--- config.mk ---
export PLATFORM = asap7
export DESIGN_NAME = multicycle_control
export DESIGN_NICKNAME = d
export VERILOG_FILES = /design/src/rtl/multicycle_control_pkg.sv /design/src/rtl/multicycle_control_decode.sv /design/src/rtl/multicycle_control.sv
export SDC_FILE = /design/constraint.sdc
export NUM_CORES = 1
export LEC_CHECK = 0
export BUFFER_PORTS_ARGS = -buffer_cell BUFx2_ASAP7_75t_R
export CORE_AREA = 1.2 1.2 5.3 5.5
export CORNER = WC
export CTS_CLUSTER_SIZE = 12
export DETAILED_ROUTE_END_ITERATION = 12
export DIE_AREA = 0 0 6.5 6.7
export PLACE_DENSITY_LB_ADDON = 0.3
export REMOVE_ABC_BUFFERS = 1
export SYNTH_ARGS = -nofsm -noshare
export SYNTH_HDL_FRONTEND = slang
export SYNTH_SLANG_ARGS = --single-unit
--- constraint.sdc ---
# times in ps, capacitances in fF
create_clock -name clk -period 690 [get_ports clk]
set_input_delay 69 -clock clk [delete_from_list [all_inputs] [get_ports clk]]
set_output_delay 69 -clock clk [all_outputs]
set_load 0.5 [all_outputs]
--- src/rtl/multicycle_control_pkg.sv ---
// Shared constants and types for the multicycle MIPS-style control unit.
// Holds the state encodings, the supported opcode values, the ALUOp /
// ALUSrcB / PCSource codes and the packed control-vector type, so the
// datapath, the controller and the benches all agree on one definition.
package multicycle_control_pkg;

    // Controller state encodings (4-bit, kept as plain constants so the
    // debug 'state' port keeps its legacy numeric values).
    localparam logic [3:0] S_IDLE      = 4'd0;
    localparam logic [3:0] S_FETCH     = 4'd1;
    localparam logic [3:0] S_DECODE    = 4'd2;
    localparam logic [3:0] S_MEM_ADDR  = 4'd3;
    localparam logic [3:0] S_MEM_READ  = 4'd4;
    localparam logic [3:0] S_MEM_WB    = 4'd5;
    localparam logic [3:0] S_MEM_WRITE = 4'd6;
    localparam logic [3:0] S_EXECUTE   = 4'd7;
    localparam logic [3:0] S_R_WB      = 4'd8;
    localparam logic [3:0] S_BRANCH    = 4'd9;
    localparam logic [3:0] S_JUMP      = 4'd10;

    // Supported opcodes (IR[31:26]).
    localparam logic [5:0] R_TYPE = 6'd0;
    localparam logic [5:0] LW     = 6'd35;
    localparam logic [5:0] SW     = 6'd43;
    localparam logic [5:0] BEQ    = 6'd4;
    localparam logic [5:0] J      = 6'd2;

    // ALUOp codes.
    localparam logic [1:0] ALUOP_ADD   = 2'b00;
    localparam logic [1:0] ALUOP_SUB   = 2'b01;
    localparam logic [1:0] ALUOP_FUNCT = 2'b10;

    // ALUSrcB codes.
    localparam logic [1:0] SRCB_REG     = 2'b00;
    localparam logic [1:0] SRCB_FOUR    = 2'b01;
    localparam logic [1:0] SRCB_IMM     = 2'b10;
    localparam logic [1:0] SRCB_IMM_SH2 = 2'b11;

    // PCSource codes.
    localparam logic [1:0] PCSRC_ALU    = 2'b00;
    localparam logic [1:0] PCSRC_ALUOUT = 2'b01;
    localparam logic [1:0] PCSRC_JUMP   = 2'b10;

    // Complete set of datapath controls driven from the current state.
    typedef struct packed {
        logic       pc_write;
        logic       pc_write_cond;
        logic       ior_d;
        logic       mem_read;
        logic       mem_write;
        logic       mem_to_reg;
        logic       ir_write;
        logic       alu_src_a;
        logic       reg_write;
        logic       reg_dst;
        logic [1:0] alu_op;
        logic [1:0] alu_src_b;
        logic [1:0] pc_source;
    } ctrl_t;

    // True for the opcodes this controller knows how to sequence.
    function automatic logic is_supported(input logic [5:0] op);
        return (op == R_TYPE) || (op == LW) || (op == SW) ||
               (op == BEQ) || (op == J);
    endfunction

endpackage

--- src/rtl/multicycle_control_decode.sv ---
// Purely combinational state-to-control-vector decoder.
// Ports:
//   state     - current controller state
//   mem_ready - effective memory-ready (only consulted in FETCH)
//   ctrl      - full datapath control vector; every field not explicitly
//               set for a state is 0
module multicycle_control_decode
    import multicycle_control_pkg::*;
(
    input  logic [3:0] state,
    input  logic       mem_ready,
    output ctrl_t      ctrl
);

    always_comb begin
        ctrl = '0;
        case (state)
            S_FETCH: begin
                ctrl.mem_read  = 1'b1;
                ctrl.ior_d     = 1'b0;
                ctrl.alu_src_a = 1'b0;
                ctrl.alu_src_b = SRCB_FOUR;
                ctrl.alu_op    = ALUOP_ADD;
                ctrl.pc_source = PCSRC_ALU;
                // IR and PC only update on the cycle the fetch completes.
                ctrl.ir_write  = mem_ready;
                ctrl.pc_write  = mem_ready;
            end
            S_DECODE: begin
                ctrl.alu_src_a = 1'b0;
                ctrl.alu_src_b = SRCB_IMM_SH2;
                ctrl.alu_op    = ALUOP_ADD;
            end
            S_MEM_ADDR: begin
                ctrl.alu_src_a = 1'b1;
                ctrl.alu_src_b = SRCB_IMM;
                ctrl.alu_op    = ALUOP_ADD;
            end
            S_MEM_READ: begin
                ctrl.mem_read = 1'b1;
                ctrl.ior_d    = 1'b1;
            end
            S_MEM_WB: begin
                ctrl.reg_write  = 1'b1;
                ctrl.mem_to_reg = 1'b1;
                ctrl.reg_dst    = 1'b0;
            end
            S_MEM_WRITE: begin
                ctrl.mem_write = 1'b1;
                ctrl.ior_d     = 1'b1;
            end
            S_EXECUTE: begin
                ctrl.alu_src_a = 1'b1;
                ctrl.alu_src_b = SRCB_REG;
                ctrl.alu_op    = ALUOP_FUNCT;
            end
            S_R_WB: begin
                ctrl.reg_write  = 1'b1;
                ctrl.reg_dst    = 1'b1;
                ctrl.mem_to_reg = 1'b0;
            end
            S_BRANCH: begin
                ctrl.alu_src_a     = 1'b1;
                ctrl.alu_src_b     = SRCB_REG;
                ctrl.alu_op        = ALUOP_SUB;
                ctrl.pc_write_cond = 1'b1;
                ctrl.pc_source     = PCSRC_ALUOUT;
            end
            S_JUMP: begin
                ctrl.pc_write  = 1'b1;
                ctrl.pc_source = PCSRC_JUMP;
            end
            default: ctrl = '0;
        endcase
    end

endmodule

--- src/rtl/multicycle_control.sv ---
// Multicycle processor control unit (lw, sw, R-type, beq, j).
// Parameters:
//   MEM_WAIT_EN - 1: memory states stall until mem_ready; 0: mem_ready
//                 is treated as always 1
// Ports:
//   clk, rst_n   - clock, asynchronous active-low reset
//   op_code      - IR[31:26], sampled only in DECODE and MEM_ADDR
//   mem_ready    - memory completed the current access this cycle
//   PCWrite .. RegDst, ALUOp, ALUSrcB, PCSource - datapath controls
//   state        - current state encoding (debug)
//   illegal_op   - high during the DECODE cycle of an unsupported opcode
module multicycle_control
    import multicycle_control_pkg::*;
#(
    parameter bit MEM_WAIT_EN = 1'b1
) (
    input  logic       clk,
    input  logic       rst_n,
    input  logic [5:0] op_code,
    input  logic       mem_ready,
    output logic       PCWrite,
    output logic       PCWriteCond,
    output logic       IorD,
    output logic       MemRead,
    output logic       MemWrite,
    output logic       MemtoReg,
    output logic       IRWrite,
    output logic       ALUSrcA,
    output logic       RegWrite,
    output logic       RegDst,
    output logic [1:0] ALUOp,
    output logic [1:0] ALUSrcB,
    output logic [1:0] PCSource,
    output logic [3:0] state,
    output logic       illegal_op
);

    logic [3:0] state_q;
    logic [3:0] state_d;
    logic       mem_rdy;
    ctrl_t      ctrl;

    assign mem_rdy = MEM_WAIT_EN ? mem_ready : 1'b1;

    always_ff @(posedge clk or negedge rst_n) begin
        if (!rst_n) state_q <= S_IDLE;
        else        state_q <= state_d;
    end

    always_comb begin
        state_d = S_IDLE;
        case (state_q)
            S_IDLE:      state_d = S_FETCH;
            S_FETCH:     state_d = mem_rdy ? S_DECODE : S_FETCH;
            S_DECODE: begin
                case (op_code)
                    LW, SW:  state_d = S_MEM_ADDR;
                    R_TYPE:  state_d = S_EXECUTE;
                    BEQ:     state_d = S_BRANCH;
                    J:       state_d = S_JUMP;
                    default: state_d = S_FETCH;
                endcase
            end
            // An opcode that changed to neither lw nor sw since DECODE
            // abandons the access rather than guessing a direction.
            S_MEM_ADDR: begin
                if      (op_code == LW) state_d = S_MEM_READ;
                else if (op_code == SW) state_d = S_MEM_WRITE;
                else                    state_d = S_FETCH;
            end
            S_MEM_READ:  state_d = mem_rdy ? S_MEM_WB : S_MEM_READ;
            S_MEM_WB:    state_d = S_FETCH;
            S_MEM_WRITE: state_d = mem_rdy ? S_FETCH : S_MEM_WRITE;
            S_EXECUTE:   state_d = S_R_WB;
            S_R_WB:      state_d = S_FETCH;
            S_BRANCH:    state_d = S_FETCH;
            S_JUMP:      state_d = S_FETCH;
            default:     state_d = S_IDLE;
        endcase
    end

    multicycle_control_decode u_decode (
        .state     (state_q),
        .mem_ready (mem_rdy),
        .ctrl      (ctrl)
    );

    assign PCWrite     = ctrl.pc_write;
    assign PCWriteCond = ctrl.pc_write_cond;
    assign IorD        = ctrl.ior_d;
    assign MemRead     = ctrl.mem_read;
    assign MemWrite    = ctrl.mem_write;
    assign MemtoReg    = ctrl.mem_to_reg;
    assign IRWrite     = ctrl.ir_write;
    assign ALUSrcA     = ctrl.alu_src_a;
    assign RegWrite    = ctrl.reg_write;
    assign RegDst      = ctrl.reg_dst;
    assign ALUOp       = ctrl.alu_op;
    assign ALUSrcB     = ctrl.alu_src_b;
    assign PCSource    = ctrl.pc_source;
    assign state       = state_q;
    assign illegal_op  = (state_q == S_DECODE) && !is_supported(op_code);

endmodule

--- asap7_excerpts/config.mk ---
# From asap7/config.mk (excerpt)
# The design's config.mk overrides what is set with ?=.
export DONT_USE_CELLS          = *x1p*_ASAP7* *xp*_ASAP7*
export DONT_USE_CELLS          += SDF* ICG*
export PLACE_DENSITY ?= 0.60
export MIN_ROUTING_LAYER       ?= M2
export MIN_CLK_ROUTING_LAYER   ?= M4
export MAX_ROUTING_LAYER       ?= M7
--- asap7_excerpts/tech.lef ---
# From asap7/lef/asap7_tech_1x_201209.lef (excerpt)
LAYER M2
  TYPE ROUTING ;
  DIRECTION HORIZONTAL ;
  WIDTH 0.018 ;
  PITCH 0.045 0.036 ;
END M2
LAYER M3
  TYPE ROUTING ;
  DIRECTION VERTICAL ;
  PITCH 0.036 ;
  WIDTH 0.018 ;
END M3
LAYER M4
  TYPE ROUTING ;
  DIRECTION HORIZONTAL ;
  PITCH 0.048 ;
  WIDTH 0.024 ;
END M4
LAYER M5
  TYPE ROUTING ;
  DIRECTION VERTICAL ;
  PITCH 0.048 ;
  WIDTH 0.024 ;
END M5
LAYER M6
  TYPE ROUTING ;
  DIRECTION HORIZONTAL ;
  PITCH 0.064 ;
  WIDTH 0.032 ;
END M6
LAYER M7
  TYPE ROUTING ;
  DIRECTION VERTICAL ;
  PITCH 0.064 ;
  WIDTH 0.032 ;
  TYPE ROUTING ;
  DIRECTION VERTICAL ;
END M7
# From asap7/lef/asap7sc7p5t_28_R_1x_220121a.lef (excerpt)
SITE asap7sc7p5t
  CLASS CORE ;
  SIZE 0.054 BY 0.270 ;
END asap7sc7p5t
--- asap7_excerpts/setRC.tcl ---
# From asap7/setRC.tcl (excerpt)
# Resistance in kohm and capacitance in fF, per um of wire. Final timing uses extracted values instead.
set_layer_rc -layer M2 -resistance 4.62311E-02 -capacitance 1.84542E-01
set_layer_rc -layer M3 -resistance 3.63251E-02 -capacitance 1.53955E-01
set_layer_rc -layer M4 -resistance 2.03083E-02 -capacitance 1.89434E-01
set_layer_rc -layer M5 -resistance 1.93005E-02 -capacitance 1.71593E-01
set_layer_rc -layer M6 -resistance 1.18619E-02 -capacitance 1.76146E-01
set_layer_rc -layer M7 -resistance 1.25311E-02 -capacitance 1.47030E-01
set_wire_rc -signal -resistance 3.23151E-02 -capacitance 1.73323E-01
set_wire_rc -clock -resistance 5.13971E-02 -capacitance 1.44549E-01
--- asap7_excerpts/cells.lib ---
/* Parts of the Liberty data used for synthesis and timing (excerpt, values as in the source).
   Cells: for some kinds of gate, the type with the most total area after synthesis of the first
   run. Some cells of the worst setup path after synthesis of the first run are included. Delay
   tables are given for some arcs of that path, cut to the rows and columns near its slews and
   loads. All files have the units and conditions of the first. Other cells, attributes and tables
   are omitted. */
/* asap7/lib/NLDM/asap7sc7p5t_INVBUF_RVT_SS_nldm_220122.lib.gz */
library (asap7sc7p5t_INVBUF_RVT_SS_nldm_211120) {
  delay_model : table_lookup;
  capacitive_load_unit (1,ff);
  leakage_power_unit : "1pW";
  time_unit : "1ps";
  voltage_unit : "1V";
  input_threshold_pct_fall : 50;
  input_threshold_pct_rise : 50;
  nom_temperature : 100;
  nom_voltage : 0.63;
  output_threshold_pct_fall : 50;
  output_threshold_pct_rise : 50;
  slew_lower_threshold_pct_fall : 10;
  slew_lower_threshold_pct_rise : 10;
  slew_upper_threshold_pct_fall : 90;
  slew_upper_threshold_pct_rise : 90;
  operating_conditions (PVT_0P63V_100C) {
    process : 1;
    temperature : 100;
    voltage : 0.63;
  }
  lu_table_template (delay_template_7x7_x1) {
    variable_1 : input_net_transition;
    variable_2 : total_output_net_capacitance;
  }
  cell (BUFx2_ASAP7_75t_R) {
    area : 0.0729;
    leakage_power () {
      value : 1885.9;
    }
    pin (Y) {
      direction : output;
      function : "A";
      timing () {
        related_pin : "A";
        timing_sense : positive_unate;
        timing_type : combinational;
        cell_fall (delay_template_7x7_x1) {
          index_1 ("5, 10, 20, 40, 80");
          index_2 ("1.44, 2.88, 5.76, 11.52");
          values ( \
            "27.6902, 32.3373, 40.2369, 54.6986", \
            "29.3422, 33.9744, 41.8852, 56.3616", \
            "32.9584, 37.607, 45.5072, 60.0092", \
            "39.9892, 44.6455, 52.5143, 66.8659", \
            "51.0861, 56.051, 64.2226, 78.8034" \
          );
        }
      }
    }
    pin (A) {
      direction : input;
      capacitance : 0.5065;
    }
  }
}
/* asap7/lib/NLDM/asap7sc7p5t_OA_RVT_SS_nldm_211120.lib.gz */
library (asap7sc7p5t_OA_RVT_SS_nldm_211120) {
  lu_table_template (delay_template_7x7_x1) {
    variable_1 : input_net_transition;
    variable_2 : total_output_net_capacitance;
  }
  cell (OA211x2_ASAP7_75t_R) {
    area : 0.11664;
    pin (Y) {
      direction : output;
      function : "(A1 * B * C) + (A2 * B * C)";
      timing () {
        related_pin : "A2";
        timing_sense : positive_unate;
        timing_type : combinational;
        cell_fall (delay_template_7x7_x1) {
          index_1 ("10, 20");
          index_2 ("1.44, 2.88");
          values ( \
            "50.0065, 56.1222", \
            "52.4528, 58.554" \
          );
        }
      }
    }
    pin (A1) {
      direction : input;
      capacitance : 0.452518;
    }
    pin (A2) {
      direction : input;
      capacitance : 0.481403;
    }
    pin (B) {
      direction : input;
      capacitance : 0.364942;
    }
    pin (C) {
      direction : input;
      capacitance : 0.375156;
    }
  }
}
/* asap7/lib/NLDM/asap7sc7p5t_SEQ_RVT_SS_nldm_220123.lib */
library (asap7sc7p5t_SEQ_RVT_SS_nldm_220123) {
  lu_table_template (delay_template_7x7) {
    variable_1 : input_net_transition;
    variable_2 : total_output_net_capacitance;
  }
  cell (DFFASRHQNx1_ASAP7_75t_R) {
    area : 0.37908;
    leakage_power () {
      value : 4004.39;
    }
    pin (QN) {
      direction : output;
      function : "IQN";
      timing () {
        related_pin : "CLK";
        timing_sense : non_unate;
        timing_type : rising_edge;
        cell_fall (delay_template_7x7) {
          index_1 ("5, 10, 20");
          index_2 ("2.88, 5.76");
          values ( \
            "103.894, 124.444", \
            "105.75, 126.286", \
            "109.433, 129.978" \
          );
        }
      }
    }
    pin (CLK) {
      direction : input;
      capacitance : 0.433982;
    }
    pin (D) {
      direction : input;
      capacitance : 0.527811;
    }
    pin (RESETN) {
      direction : input;
      capacitance : 0.704025;
    }
    pin (SETN) {
      direction : input;
      capacitance : 1.02641;
    }
    ff (IQN,IQNN) {
      clear : "!SETN";
      clocked_on : "CLK";
      next_state : "!D";
      preset : "!RESETN";
    }
  }
}
/* asap7/lib/NLDM/asap7sc7p5t_SIMPLE_RVT_SS_nldm_211120.lib.gz */
library (asap7sc7p5t_SIMPLE_RVT_SS_nldm_211120) {
  lu_table_template (delay_template_7x7_x1) {
    variable_1 : input_net_transition;
    variable_2 : total_output_net_capacitance;
  }
  cell (AND2x2_ASAP7_75t_R) {
    area : 0.08748;
    pin (Y) {
      direction : output;
      function : "(A * B)";
      timing () {
        related_pin : "A";
        timing_sense : positive_unate;
        timing_type : combinational;
        cell_fall (delay_template_7x7_x1) {
          index_1 ("20, 40, 80");
          index_2 ("1.44, 2.88");
          values ( \
            "34.9035, 39.6551", \
            "42.3114, 47.0452", \
            "54.4402, 59.4088" \
          );
        }
      }
    }
    pin (A) {
      direction : input;
      capacitance : 0.447496;
    }
    pin (B) {
      direction : input;
      capacitance : 0.490388;
    }
  }
  cell (AND3x1_ASAP7_75t_R) {
    area : 0.08748;
    leakage_power () {
      value : 1507.8;
    }
    pin (Y) {
      direction : output;
      function : "(A * B * C)";
    }
    pin (A) {
      direction : input;
      capacitance : 0.548668;
    }
    pin (B) {
      direction : input;
      capacitance : 0.511133;
    }
    pin (C) {
      direction : input;
      capacitance : 0.510343;
    }
  }
}
The excerpt's cells in the synthesized netlist of the first run

Instances and area:

| library cell                  | number | area (µm²) |
|---|---|---|
| DFFASRHQNx1                   | 4      | 1.516 |
| AND3x1                        | 10     | 0.875 |
| BUFx2                         | 10     | 0.729 |
| AND2x2                        | 4      | 0.350 |
| OA211x2                       | 1      | 0.117 |
| types not in the excerpt (19) | 44     | 3.893 |
| all cells                     | 73     | 7.480 |

Slew, load and delay along the worst setup path after synthesis of the first run

No wires, ideal clock.

Kind: flip-flop to output port
Clock arrival at the launching flip-flop: 0.0 ps

Arcs:

| library cell | timing arc | transitions  | slew at the input (ps) | load capacitance (fF) | arc delay (ps) | output arrival (ps) |
|---|---|---|---|---|---|---|
| DFFASRHQNx1  | CLK to QN  | rise to fall | 0.0                    | 3.11                  | 103.7          | 103.7 |
| BUFx2        | A to Y     | fall to fall | 62.3                   | 5.70                  | 58.9           | 162.5 |
| AND2x2       | A to Y     | fall to fall | 36.3                   | 0.48                  | 37.8           | 200.3 |
| OA211x2      | A2 to Y    | fall to fall | 11.2                   | 0.51                  | 46.3           | 246.7 |
| BUFx2        | A to Y     | fall to fall | 19.7                   | 0.50                  | 29.8           | 276.5 |

Data arrival time: 276.5 ps
Data required time: 621.0 ps
Slack: 344.5 ps

==> results.sh, run 1 <==
export IMPL_rsz0062_at_grt="false"
export IMPL_cts_clk_slew_worst_paths_ps=15
export IMPL_netlist_area_leader_share=0.203
export IMPL_cp_data_arrival_time_ps=397
export IMPL_num_rows=15
export IMPL_ctsResizeCount=0
export IMPL_n_antenna_cell=0
export IMPL_start_kind="flip-flop"
export IMPL_fin_crit_sh=0.676
export IMPL_final_nets=108
export IMPL_netlist_instances=73
export IMPL_seqCellArea_sq_um=1.52
export IMPL_fmax_mhz=2150
export IMPL_layout_min_cycle_time_ps=466
export IMPL_worstPathRequired_ps=621
export IMPL_power_density_nw_per_um2=3790
export IMPL_postSynthAreaPerCell_sq_um=0.102
export IMPL_viasPerCell=5.54
export IMPL_n_fill_cell=107
export IMPL_rr_startpoint="state[0]$_DFF_PN0_"
export IMPL_place_detailed_hpwl_um=144
export IMPL_synth_cell_types=24
export IMPL_critPathKind="flip-flop to output port"
export IMPL_power_mw=0.0379
export IMPL_r2r_slack_ps=328
export IMPL_maxCapViolations=0
export IMPL_wl_m3_um=70
export IMPL_die_h_um=6.70
export IMPL_start_util=0.456
export IMPL_vias=703
export IMPL_synth_seq_cells=4
export IMPL_clk_latency_ps=50
export IMPL_wl_per_cell_um=1.32
export IMPL_wl_m2_um=70
export IMPL_hold_viol=0
export IMPL_cts_root_buf="BUFx2"
export IMPL_grt_pass1_vias=694
export IMPL_ios=30
export IMPL_firstDrtPassIters=2
export IMPL_gp_congestion=0.470
export IMPL_report_final_slew_viol_count=0
export IMPL_cts_made_buffers=3
export IMPL_ys_async_sr_fraction=1.00
export IMPL_grt_max_degree=13
export IMPL_end_kind="output port"
export IMPL_synth_top_area_cell="DFFASRHQNx1"
export IMPL_synth_common_cells="AND3x1 (10), BUFx2 (10), INVx1 (8)"
export IMPL_port_buffer_count=29
export IMPL_leakage_nw=125
export IMPL_drive_gt1_frac=0.474
export IMPL_multi_input_area_sq_um=4.61
export IMPL_outcome="complete, no violations"
export IMPL_area_delta_synth_final_pct=33.7
export IMPL_ys_seq_area_frac=0.203
export IMPL_drt_iter0_markers=53
export IMPL_rr_worst_depth=4
export IMPL_gr_total_overflow=0
export IMPL_finalClockSkew_ps=3.00
export IMPL_dieArea_sq_um=43.6
export IMPL_synth_cell_area_sq_um=7.48
export IMPL_synth_area_leaders="DFFASRHQNx1 (20%), AND3x1 (12%), BUFx2 (9.7%), AO21x1 (5.8%), AND2x2 (4.7%)"
export IMPL_slew_headroom=0.501
export IMPL_grt_use_total=0.0502
export IMPL_min_path_type="primary input to async pin"
export IMPL_cts_tree="built"
export IMPL_regToRegEndpoint="state[1]$_DFF_PN0_"
export IMPL_cts_setup_buffers=0
export IMPL_htreeDepth=1
export IMPL_cp_max_fo=12
export IMPL_synth_main_ff_cell="DFFASRHQNx1"
export IMPL_worst_pin_slew_ps=160
export IMPL_core_sq_um=16.4
export IMPL_route_m4_wl_um=20
export IMPL_tns_ps=0
export IMPL_ys_warn_count=1
export IMPL_ir_drop_v=0.00103
export IMPL_largest_register_ffs=4
export IMPL_die_w_um=6.50
export IMPL_finalSetupViolations=0
export IMPL_wl_um=168
export IMPL_route_detailed_drc=0
export IMPL_cts_sinks=4
export IMPL_grt_pass1_wl_um=288
export IMPL_ctsHoldBuffers=0
export IMPL_postRouteAntennaNets=0
export IMPL_cts_buffer_depth=2
[per-layer routing]
layer | part of all wire | GRT usage
M7 | 0 | 0
M3 | 0.42 | 0.0968
M2 | 0.42 | 0.111
M5 | 0.036 | 0.0185
M6 | 0 | 0
M4 | 0.12 | 0.0184
[area by class of cell]
type                            count  share of cell area
Inverter                           10              0.0496
Sequential cell                     4               0.152
Multi-Input combinational cell     47               0.461
Clock buffer                        3              0.0219
Tie cell                            4              0.0175
Timing Repair Buffer               29               0.211
Tap cell                           30              0.0875
[worst max-delay path, cell delays in order, from the launching register on]
cell,delay [ps]
DFFASRHQNx1,148
INVx4,39
AND3x1,57
AND3x1,46
OR2x2,32
BUFx2,24
[worst max path at each step]
stage,startpoint,endpoint,slack [ps]
finish,state[0]$_DFF_PN0_,PCWrite,224
global route,state[0]$_DFF_PN0_,PCWrite,211
CTS,state[0]$_DFF_PN0_,PCWrite,225
detailed placement,state[0]$_DFF_PN0_,PCWrite,279
global placement,state[0]$_DFF_PN0_,PCWrite,277
floorplan,state[0]$_DFF_PN0_,PCWrite,325
[cell usage in the layout, fill, tap and decap left out]
master and count:
XNOR2x2 1, NAND3x1 1, OR4x1 2, NOR2x1 3, OA21x2 2, OAI22x1 1, OR5x1 1, DFFASRHQNx1 4
INVx2 1, AND4x1 2, AOI22x1 1, AO21x1 5, NAND2x1 3, AND3x1 10, OR2x2 4, BUFx2 32
INVx4 1, AO32x1 3, INVx1 8, OR3x1 3, OA211x2 1, TIEHIx1 4, AND2x2 4
[per-stage QoR]
| step | hold slack, ps | std cells | area, sq um | utilization | worst slack [ps] |
|---|---|---|---|---|---|
| floorplan | 40.8 | 65 | 6.79 | - | 325 |
| global placement | 64.6 | 124 | 9.78 | 0.596 | 277 |
| detailed placement | 64.9 | 124 | 9.78 | 0.596 | 279 |
| CTS | 10.2 | 127 | 10.0 | 0.610 | 225 |
| global route | 8.60 | 127 | 10.0 | 0.610 | 211 |
| finish | 10.6 | 127 | 10.0 | 0.610 | 224 |
[where the power goes]
part	internal, mW	leakage, nW	switching [mW]
Combinational	0.0133	114	0.00878
Sequential	0.00587	8.42	0.00449
Clock	0.00340	2.83	0.00199
Total	0.0225	125	0.0153
[cell families (layout without fill, tap and decap cells)]
| group | Yosys count | count (layout) | share of synthesized area |
|---|---|---|---|
| simple gates | 33 | 33 | 0.407 |
| buf+inv | 21 | 42 | 0.175 |
| compound gates | 13 | 13 | 0.187 |
| flops | 4 | 4 | 0.203 |
| other cells | 1 | 4 | 0.00585 |
| xor+xnor | 1 | 1 | 0.0214 |
No activity file was read; power rests on OpenSTA's default activity.
==> inputs of run 2 (changes only) <==
Settings changed: CORE_AREA 1.2 1.2 5.3 5.5 to default, CORE_MARGIN from default to 1.2, CORE_UTILIZATION from default to 45, DIE_AREA 0 0 6.5 6.7 to default.
Clock period 690 ps to 466 ps, I/O delays scaled along.
==> run 2 against run 1 <==
Compared with the run above: global-route usage up 0.51 points; final cell count grew 0.79%; clock power increased by 51%; total power up 54%; utilization increased by 6.3 points; worst hold slack better by 1.5 ps; critical endpoint is now MemRead; die area is 3.7% lower.
==> results.sh, run 2 (same netlist as run 1, synthesis figures left out) <==
export IMPL_outcome="complete, no violations"
export IMPL_leakage_nw=128
export IMPL_postRouteAntennaNets=0
export IMPL_drt_iter0_markers=37
export IMPL_ios=30
export IMPL_area_delta_synth_final_pct=35.9
export IMPL_layout_commonest_cell="BUFx2"
export IMPL_cts_buffer_depth=2
export IMPL_setup_ws_ps=49.4
export IMPL_grt_pass1_vias=712
export IMPL_vias=747
export IMPL_rr_startpoint="state[2]$_DFF_PN0_"
export IMPL_worst_pin_slew_ps=134
export IMPL_layout_min_cycle_time_ps=417
export IMPL_regToRegEndpoint="state[2]$_DFF_PN0_"
export IMPL_start_kind="flip-flop"
export IMPL_cts_sinks=4
export IMPL_ir_drop_v=0.00202
export IMPL_die_h_um=6.48
export IMPL_tns_ps=0
export IMPL_start_util=0.495
export IMPL_drive_gt1_frac=0.490
export IMPL_grt_use_total=0.0553
export IMPL_firstDrtPassIters=2
export IMPL_slew_headroom=0.583
export IMPL_gp_congestion=0.498
export IMPL_maxCapViolations=0
export IMPL_fin_crit_sh=0.894
export IMPL_final_nets=111
export IMPL_cp_data_arrival_time_ps=370
export IMPL_place_detailed_hpwl_um=152
export IMPL_critPathKind="flip-flop to output port"
export IMPL_cts_tree="built"
export IMPL_wl_um=186
export IMPL_htreeDepth=1
export IMPL_dieArea_sq_um=41.9
export IMPL_num_rows=14
export IMPL_final_cell_mix="BUFx2 (35), AND3x1 (10), INVx1 (8), AO21x1 (5)"
export IMPL_cts_clk_slew_worst_paths_ps=15
export IMPL_finalSetupViolations=0
export IMPL_die_w_um=6.48
export IMPL_cts_root_buf="BUFx2"
export IMPL_rr_worst_depth=4
export IMPL_grt_pass1_wl_um=296
export IMPL_cp_max_fo=11
export IMPL_fmax_mhz=2400
export IMPL_route_detailed_drc=0
export IMPL_worstPathRequired_ps=419
export IMPL_cts_setup_buffers=0
export IMPL_final_util=0.673
export IMPL_grt_max_degree=12
export IMPL_end_kind="output port"
export IMPL_cts_made_buffers=3
export IMPL_power_density_nw_per_um2=5740
export IMPL_finalClockSkew_ps=2.47
export IMPL_pre_cts_slack_ps=108
export IMPL_gr_total_overflow=0
export IMPL_report_final_slew_viol_count=0
export IMPL_hold_viol=0
export IMPL_n_antenna_cell=0
export IMPL_r2r_slack_ps=118
export IMPL_largest_register_ffs=4
export IMPL_port_buffer_count=29
export IMPL_wl_per_cell_um=1.45
export IMPL_viasPerCell=5.84
export IMPL_clk_latency_ps=50
export IMPL_min_path_type="primary input to async pin"
export IMPL_core_sq_um=15.1
export IMPL_rsz0062_at_grt="false"
[run 2: per-stage QoR]
stage               area (sq um)  cells  power (mW)  hold WS (ps)
detailed placement          9.87    124      0.0504          42.3
floorplan                   6.79     65      0.0353          18.4
CTS                         10.2    128      0.0587          10.5
global route                10.2    128      0.0618          11.0
finish                      10.2    128      0.0583          12.2
global placement            9.87    124      0.0498          42.2
[run 2: critical path, stage by stage (launching register included)]
cell         delay (ps)
DFFASRHQNx1         137
INVx1                58
AND2x2               45
OA211x2              47
BUFx2                31
[run 2: power breakdown]
group          internal (mW)  total, mW  switching (mW)  leakage (nW)
clock                0.00503    0.00812         0.00308          2.83
sequential           0.00867     0.0112         0.00252          8.42
combinational         0.0207     0.0390          0.0181           117
total                 0.0344     0.0583          0.0237           128
[run 2: worst max-delay path by stage]
stage                                  start      end  slack, ps  cells past startpoint
final                     state[2]$_DFF_PN0_  MemRead         49                      4
after global placement    state[2]$_DFF_PN0_  MemRead        110                      4
after floorplan           state[0]$_DFF_PN0_  PCWrite        123                      4
after detailed placement  state[2]$_DFF_PN0_  MemRead        108                      4
after global routing      state[2]$_DFF_PN0_  MemRead         37                      4
after CTS                 state[2]$_DFF_PN0_  MemRead         52                      4
[run 2: area by class of cell]
cell class	instances	area, sq um
multi-input cells	47	4.61
clock buffers	3	0.219
flip-flops and latches	4	1.52
fillers	100	4.94
well taps	28	0.816
tie cells	4	0.175
inverters	10	0.496
repair buffers	32	2.33
[run 2: repair_timing]
| item | 4_1_cts | 5_1_grt |
|---|---|---|
| gates resized for setup | 0 | 0 |
| endpoints found under the hold margin | 4 | 0 |
| hold buffers | 1 | 0 |
[run 2: per-layer routing]
metal	track usage	vias up	routed length (um)
M7	0	-	0
M6	0	0	0
M5	0.0205	0	7
M4	0.0290	8	22
M3	0.109	59	87
M2	0.113	386	68
M1	-	294	-
==> inputs of run 3 (changes only) <==
--- a/constraint.sdc
+++ b/constraint.sdc
@@ -4,2 +4,2 @@
 set_output_delay 46.6 -clock clk [all_outputs]
-set_load 0.5 [all_outputs]
+set_load 2 [all_outputs]
==> run 3 against run 2 <==
Compared with the run above: clock power fell by 1%; total power rose by 8.3%; worst hold slack got worse by 0.66 ps; wire length fell by 5.4%; clock skew fell by 0.27 ps; critical endpoint is now PCWrite; critical path type unchanged.
==> results.sh, run 3 (same netlist as run 1, synthesis figures left out) <==
export IMPL_cts_tree="built"
export IMPL_cts_made_buffers=3
export IMPL_cts_sinks=4
export IMPL_ios=30
export IMPL_cts_root_buf="BUFx2"
export IMPL_postRouteAntennaNets=0
export IMPL_core_sq_um=15.1
export IMPL_final_cell_mix="BUFx2 (35), AND3x1 (10), INVx1 (8), AO21x1 (5)"
export IMPL_min_path_type="primary input to async pin"
export IMPL_grt_pass1_vias=722
export IMPL_cp_max_fo=8
export IMPL_largest_register_ffs=4
export IMPL_power_density_nw_per_um2=6210
export IMPL_maxCapViolations=0
export IMPL_max_stage_delay_ps=131
export IMPL_worst_pin_slew_ps=134
export IMPL_route_detailed_drc=0
export IMPL_grt_max_degree=12
export IMPL_fmax_mhz=2330
export IMPL_cts_setup_buffers=0
export IMPL_rr_startpoint="state[0]$_DFF_PN0_"
export IMPL_critPathCapture="PCWrite"
export IMPL_critPathKind="flip-flop to output port"
export IMPL_worstPathRequired_ps=419
export IMPL_port_buffer_count=29
export IMPL_htreeDepth=1
export IMPL_hold_viol=0
export IMPL_num_rows=14
export IMPL_cts_buffer_depth=2
export IMPL_rr_worst_depth=4
export IMPL_seqCellArea_sq_um=1.52
export IMPL_ir_drop_v=0.00159
export IMPL_tns_ps=0
export IMPL_clk_latency_ps=50
export IMPL_viasPerCell=5.59
export IMPL_dieArea_sq_um=41.9
export IMPL_regToRegEndpoint="state[1]$_DFF_PN0_"
export IMPL_crit_chain="INVx4 > AND3x1 > AND3x1 > OR2x2 > BUFx2"
export IMPL_cp_data_arrival_time_ps=382
export IMPL_gp_congestion=0.490
export IMPL_r2r_slack_ps=84
export IMPL_n_fill_cell=109
export IMPL_grt_use_total=0.0541
export IMPL_final_util=0.673
export IMPL_grt_pass1_wl_um=300
export IMPL_wl_um=176
export IMPL_end_kind="output port"
export IMPL_slew_headroom=0.581
export IMPL_layout_min_cycle_time_ps=428
export IMPL_layout_commonest_cell="BUFx2"
export IMPL_start_kind="flip-flop"
export IMPL_leakage_nw=128
export IMPL_start_util=0.495
export IMPL_wl_per_cell_um=1.38
export IMPL_report_final_slew_viol_count=0
export IMPL_ctsHoldBuffers=1
export IMPL_rsz0062_at_grt="false"
export IMPL_n_antenna_cell=0
export IMPL_outcome="complete, no violations"
export IMPL_cts_clk_slew_worst_paths_ps=14
export IMPL_die_h_um=6.48
export IMPL_drt_iter0_markers=33
export IMPL_crit_slowest_cell="DFFASRHQNx1"
export IMPL_place_detailed_hpwl_um=153
export IMPL_fin_crit_sh=0.919
export IMPL_area_delta_synth_final_pct=35.9
export IMPL_die_w_um=6.48
export IMPL_ctsResizeCount=0
export IMPL_firstDrtPassIters=3
export IMPL_drive_gt1_frac=0.490
export IMPL_multi_input_area_sq_um=4.61
export IMPL_vias=715
export IMPL_cp_common_cell="AND3x1"
export IMPL_gr_total_overflow=0
export IMPL_finalSetupViolations=0
export IMPL_final_nets=111
export IMPL_crit_start="state[0]$_DFF_PN0_"
export IMPL_finalClockSkew_ps=2.20
## run 3: cell counts in the layout (fill, tap and decap cells not counted)
Identical to the previous run, type by type.
## run 3: per-stage QoR
step           power, mW  std cells  setup WS [ps]  instance area [sq um]  hold slack, ps
2_1_floorplan     0.0403         65           93.1                   6.79            18.4
3_3_place_gp      0.0550        124           93.5                   9.87            42.6
3_5_place_dp      0.0551        124           88.9                   9.87            42.4
4_1_cts           0.0632        128           40.5                   10.2            12.4
5_1_grt           0.0663        128           25.8                   10.2            11.9
6_report          0.0631        128           37.7                   10.2            11.5
## run 3: worst min-delay path by stage
| stage | cells after the start | end |
|---|---|---|
| floorplan | 0 | state[0]$_DFF_PN0_ |
| global placement | 1 | state[3]$_DFF_PN0_ |
| detailed placement | 1 | state[2]$_DFF_PN0_ |
| CTS | 2 | state[2]$_DFF_PN0_ |
| global route | 2 | state[0]$_DFF_PN0_ |
| finish | 2 | state[2]$_DFF_PN0_ |
## run 3: area by class of cell
class / instances / share of cell area
well taps: 28 / 0.0803
multi-input cells: 47 / 0.453
clock buffers: 3 / 0.0215
tie cells: 4 / 0.0172
inverters: 10 / 0.0488
repair buffers: 32 / 0.230
flip-flops and latches: 4 / 0.149
## run 3: metal layers
layer / wire length, um / global-route usage / vias to the layer above
M7: 0 / 0 / -
M6: 0 / 0 / 0
M5: 9 / 0.0236 / 0
M4: 14 / 0.0170 / 10
M3: 79 / 0.109 / 40
M2: 73 / 0.114 / 371
M1: - / - / 294
## run 3: critical path, delay by kind of cell (launching register included)
family,cells,cell delay [ps]
AND/OR/NAND/NOR,3,133
flip-flops,1,131
buffers and inverters,2,66
## run 3: report_power, final
part / internal (mW) / switching [mW] / total (mW)
Clock: 0.00503 / 0.00297 / 0.00800
Sequential: 0.00868 / 0.00335 / 0.0120
Combinational: 0.0209 / 0.0220 / 0.0431
Total: 0.0347 / 0.0283 / 0.0631
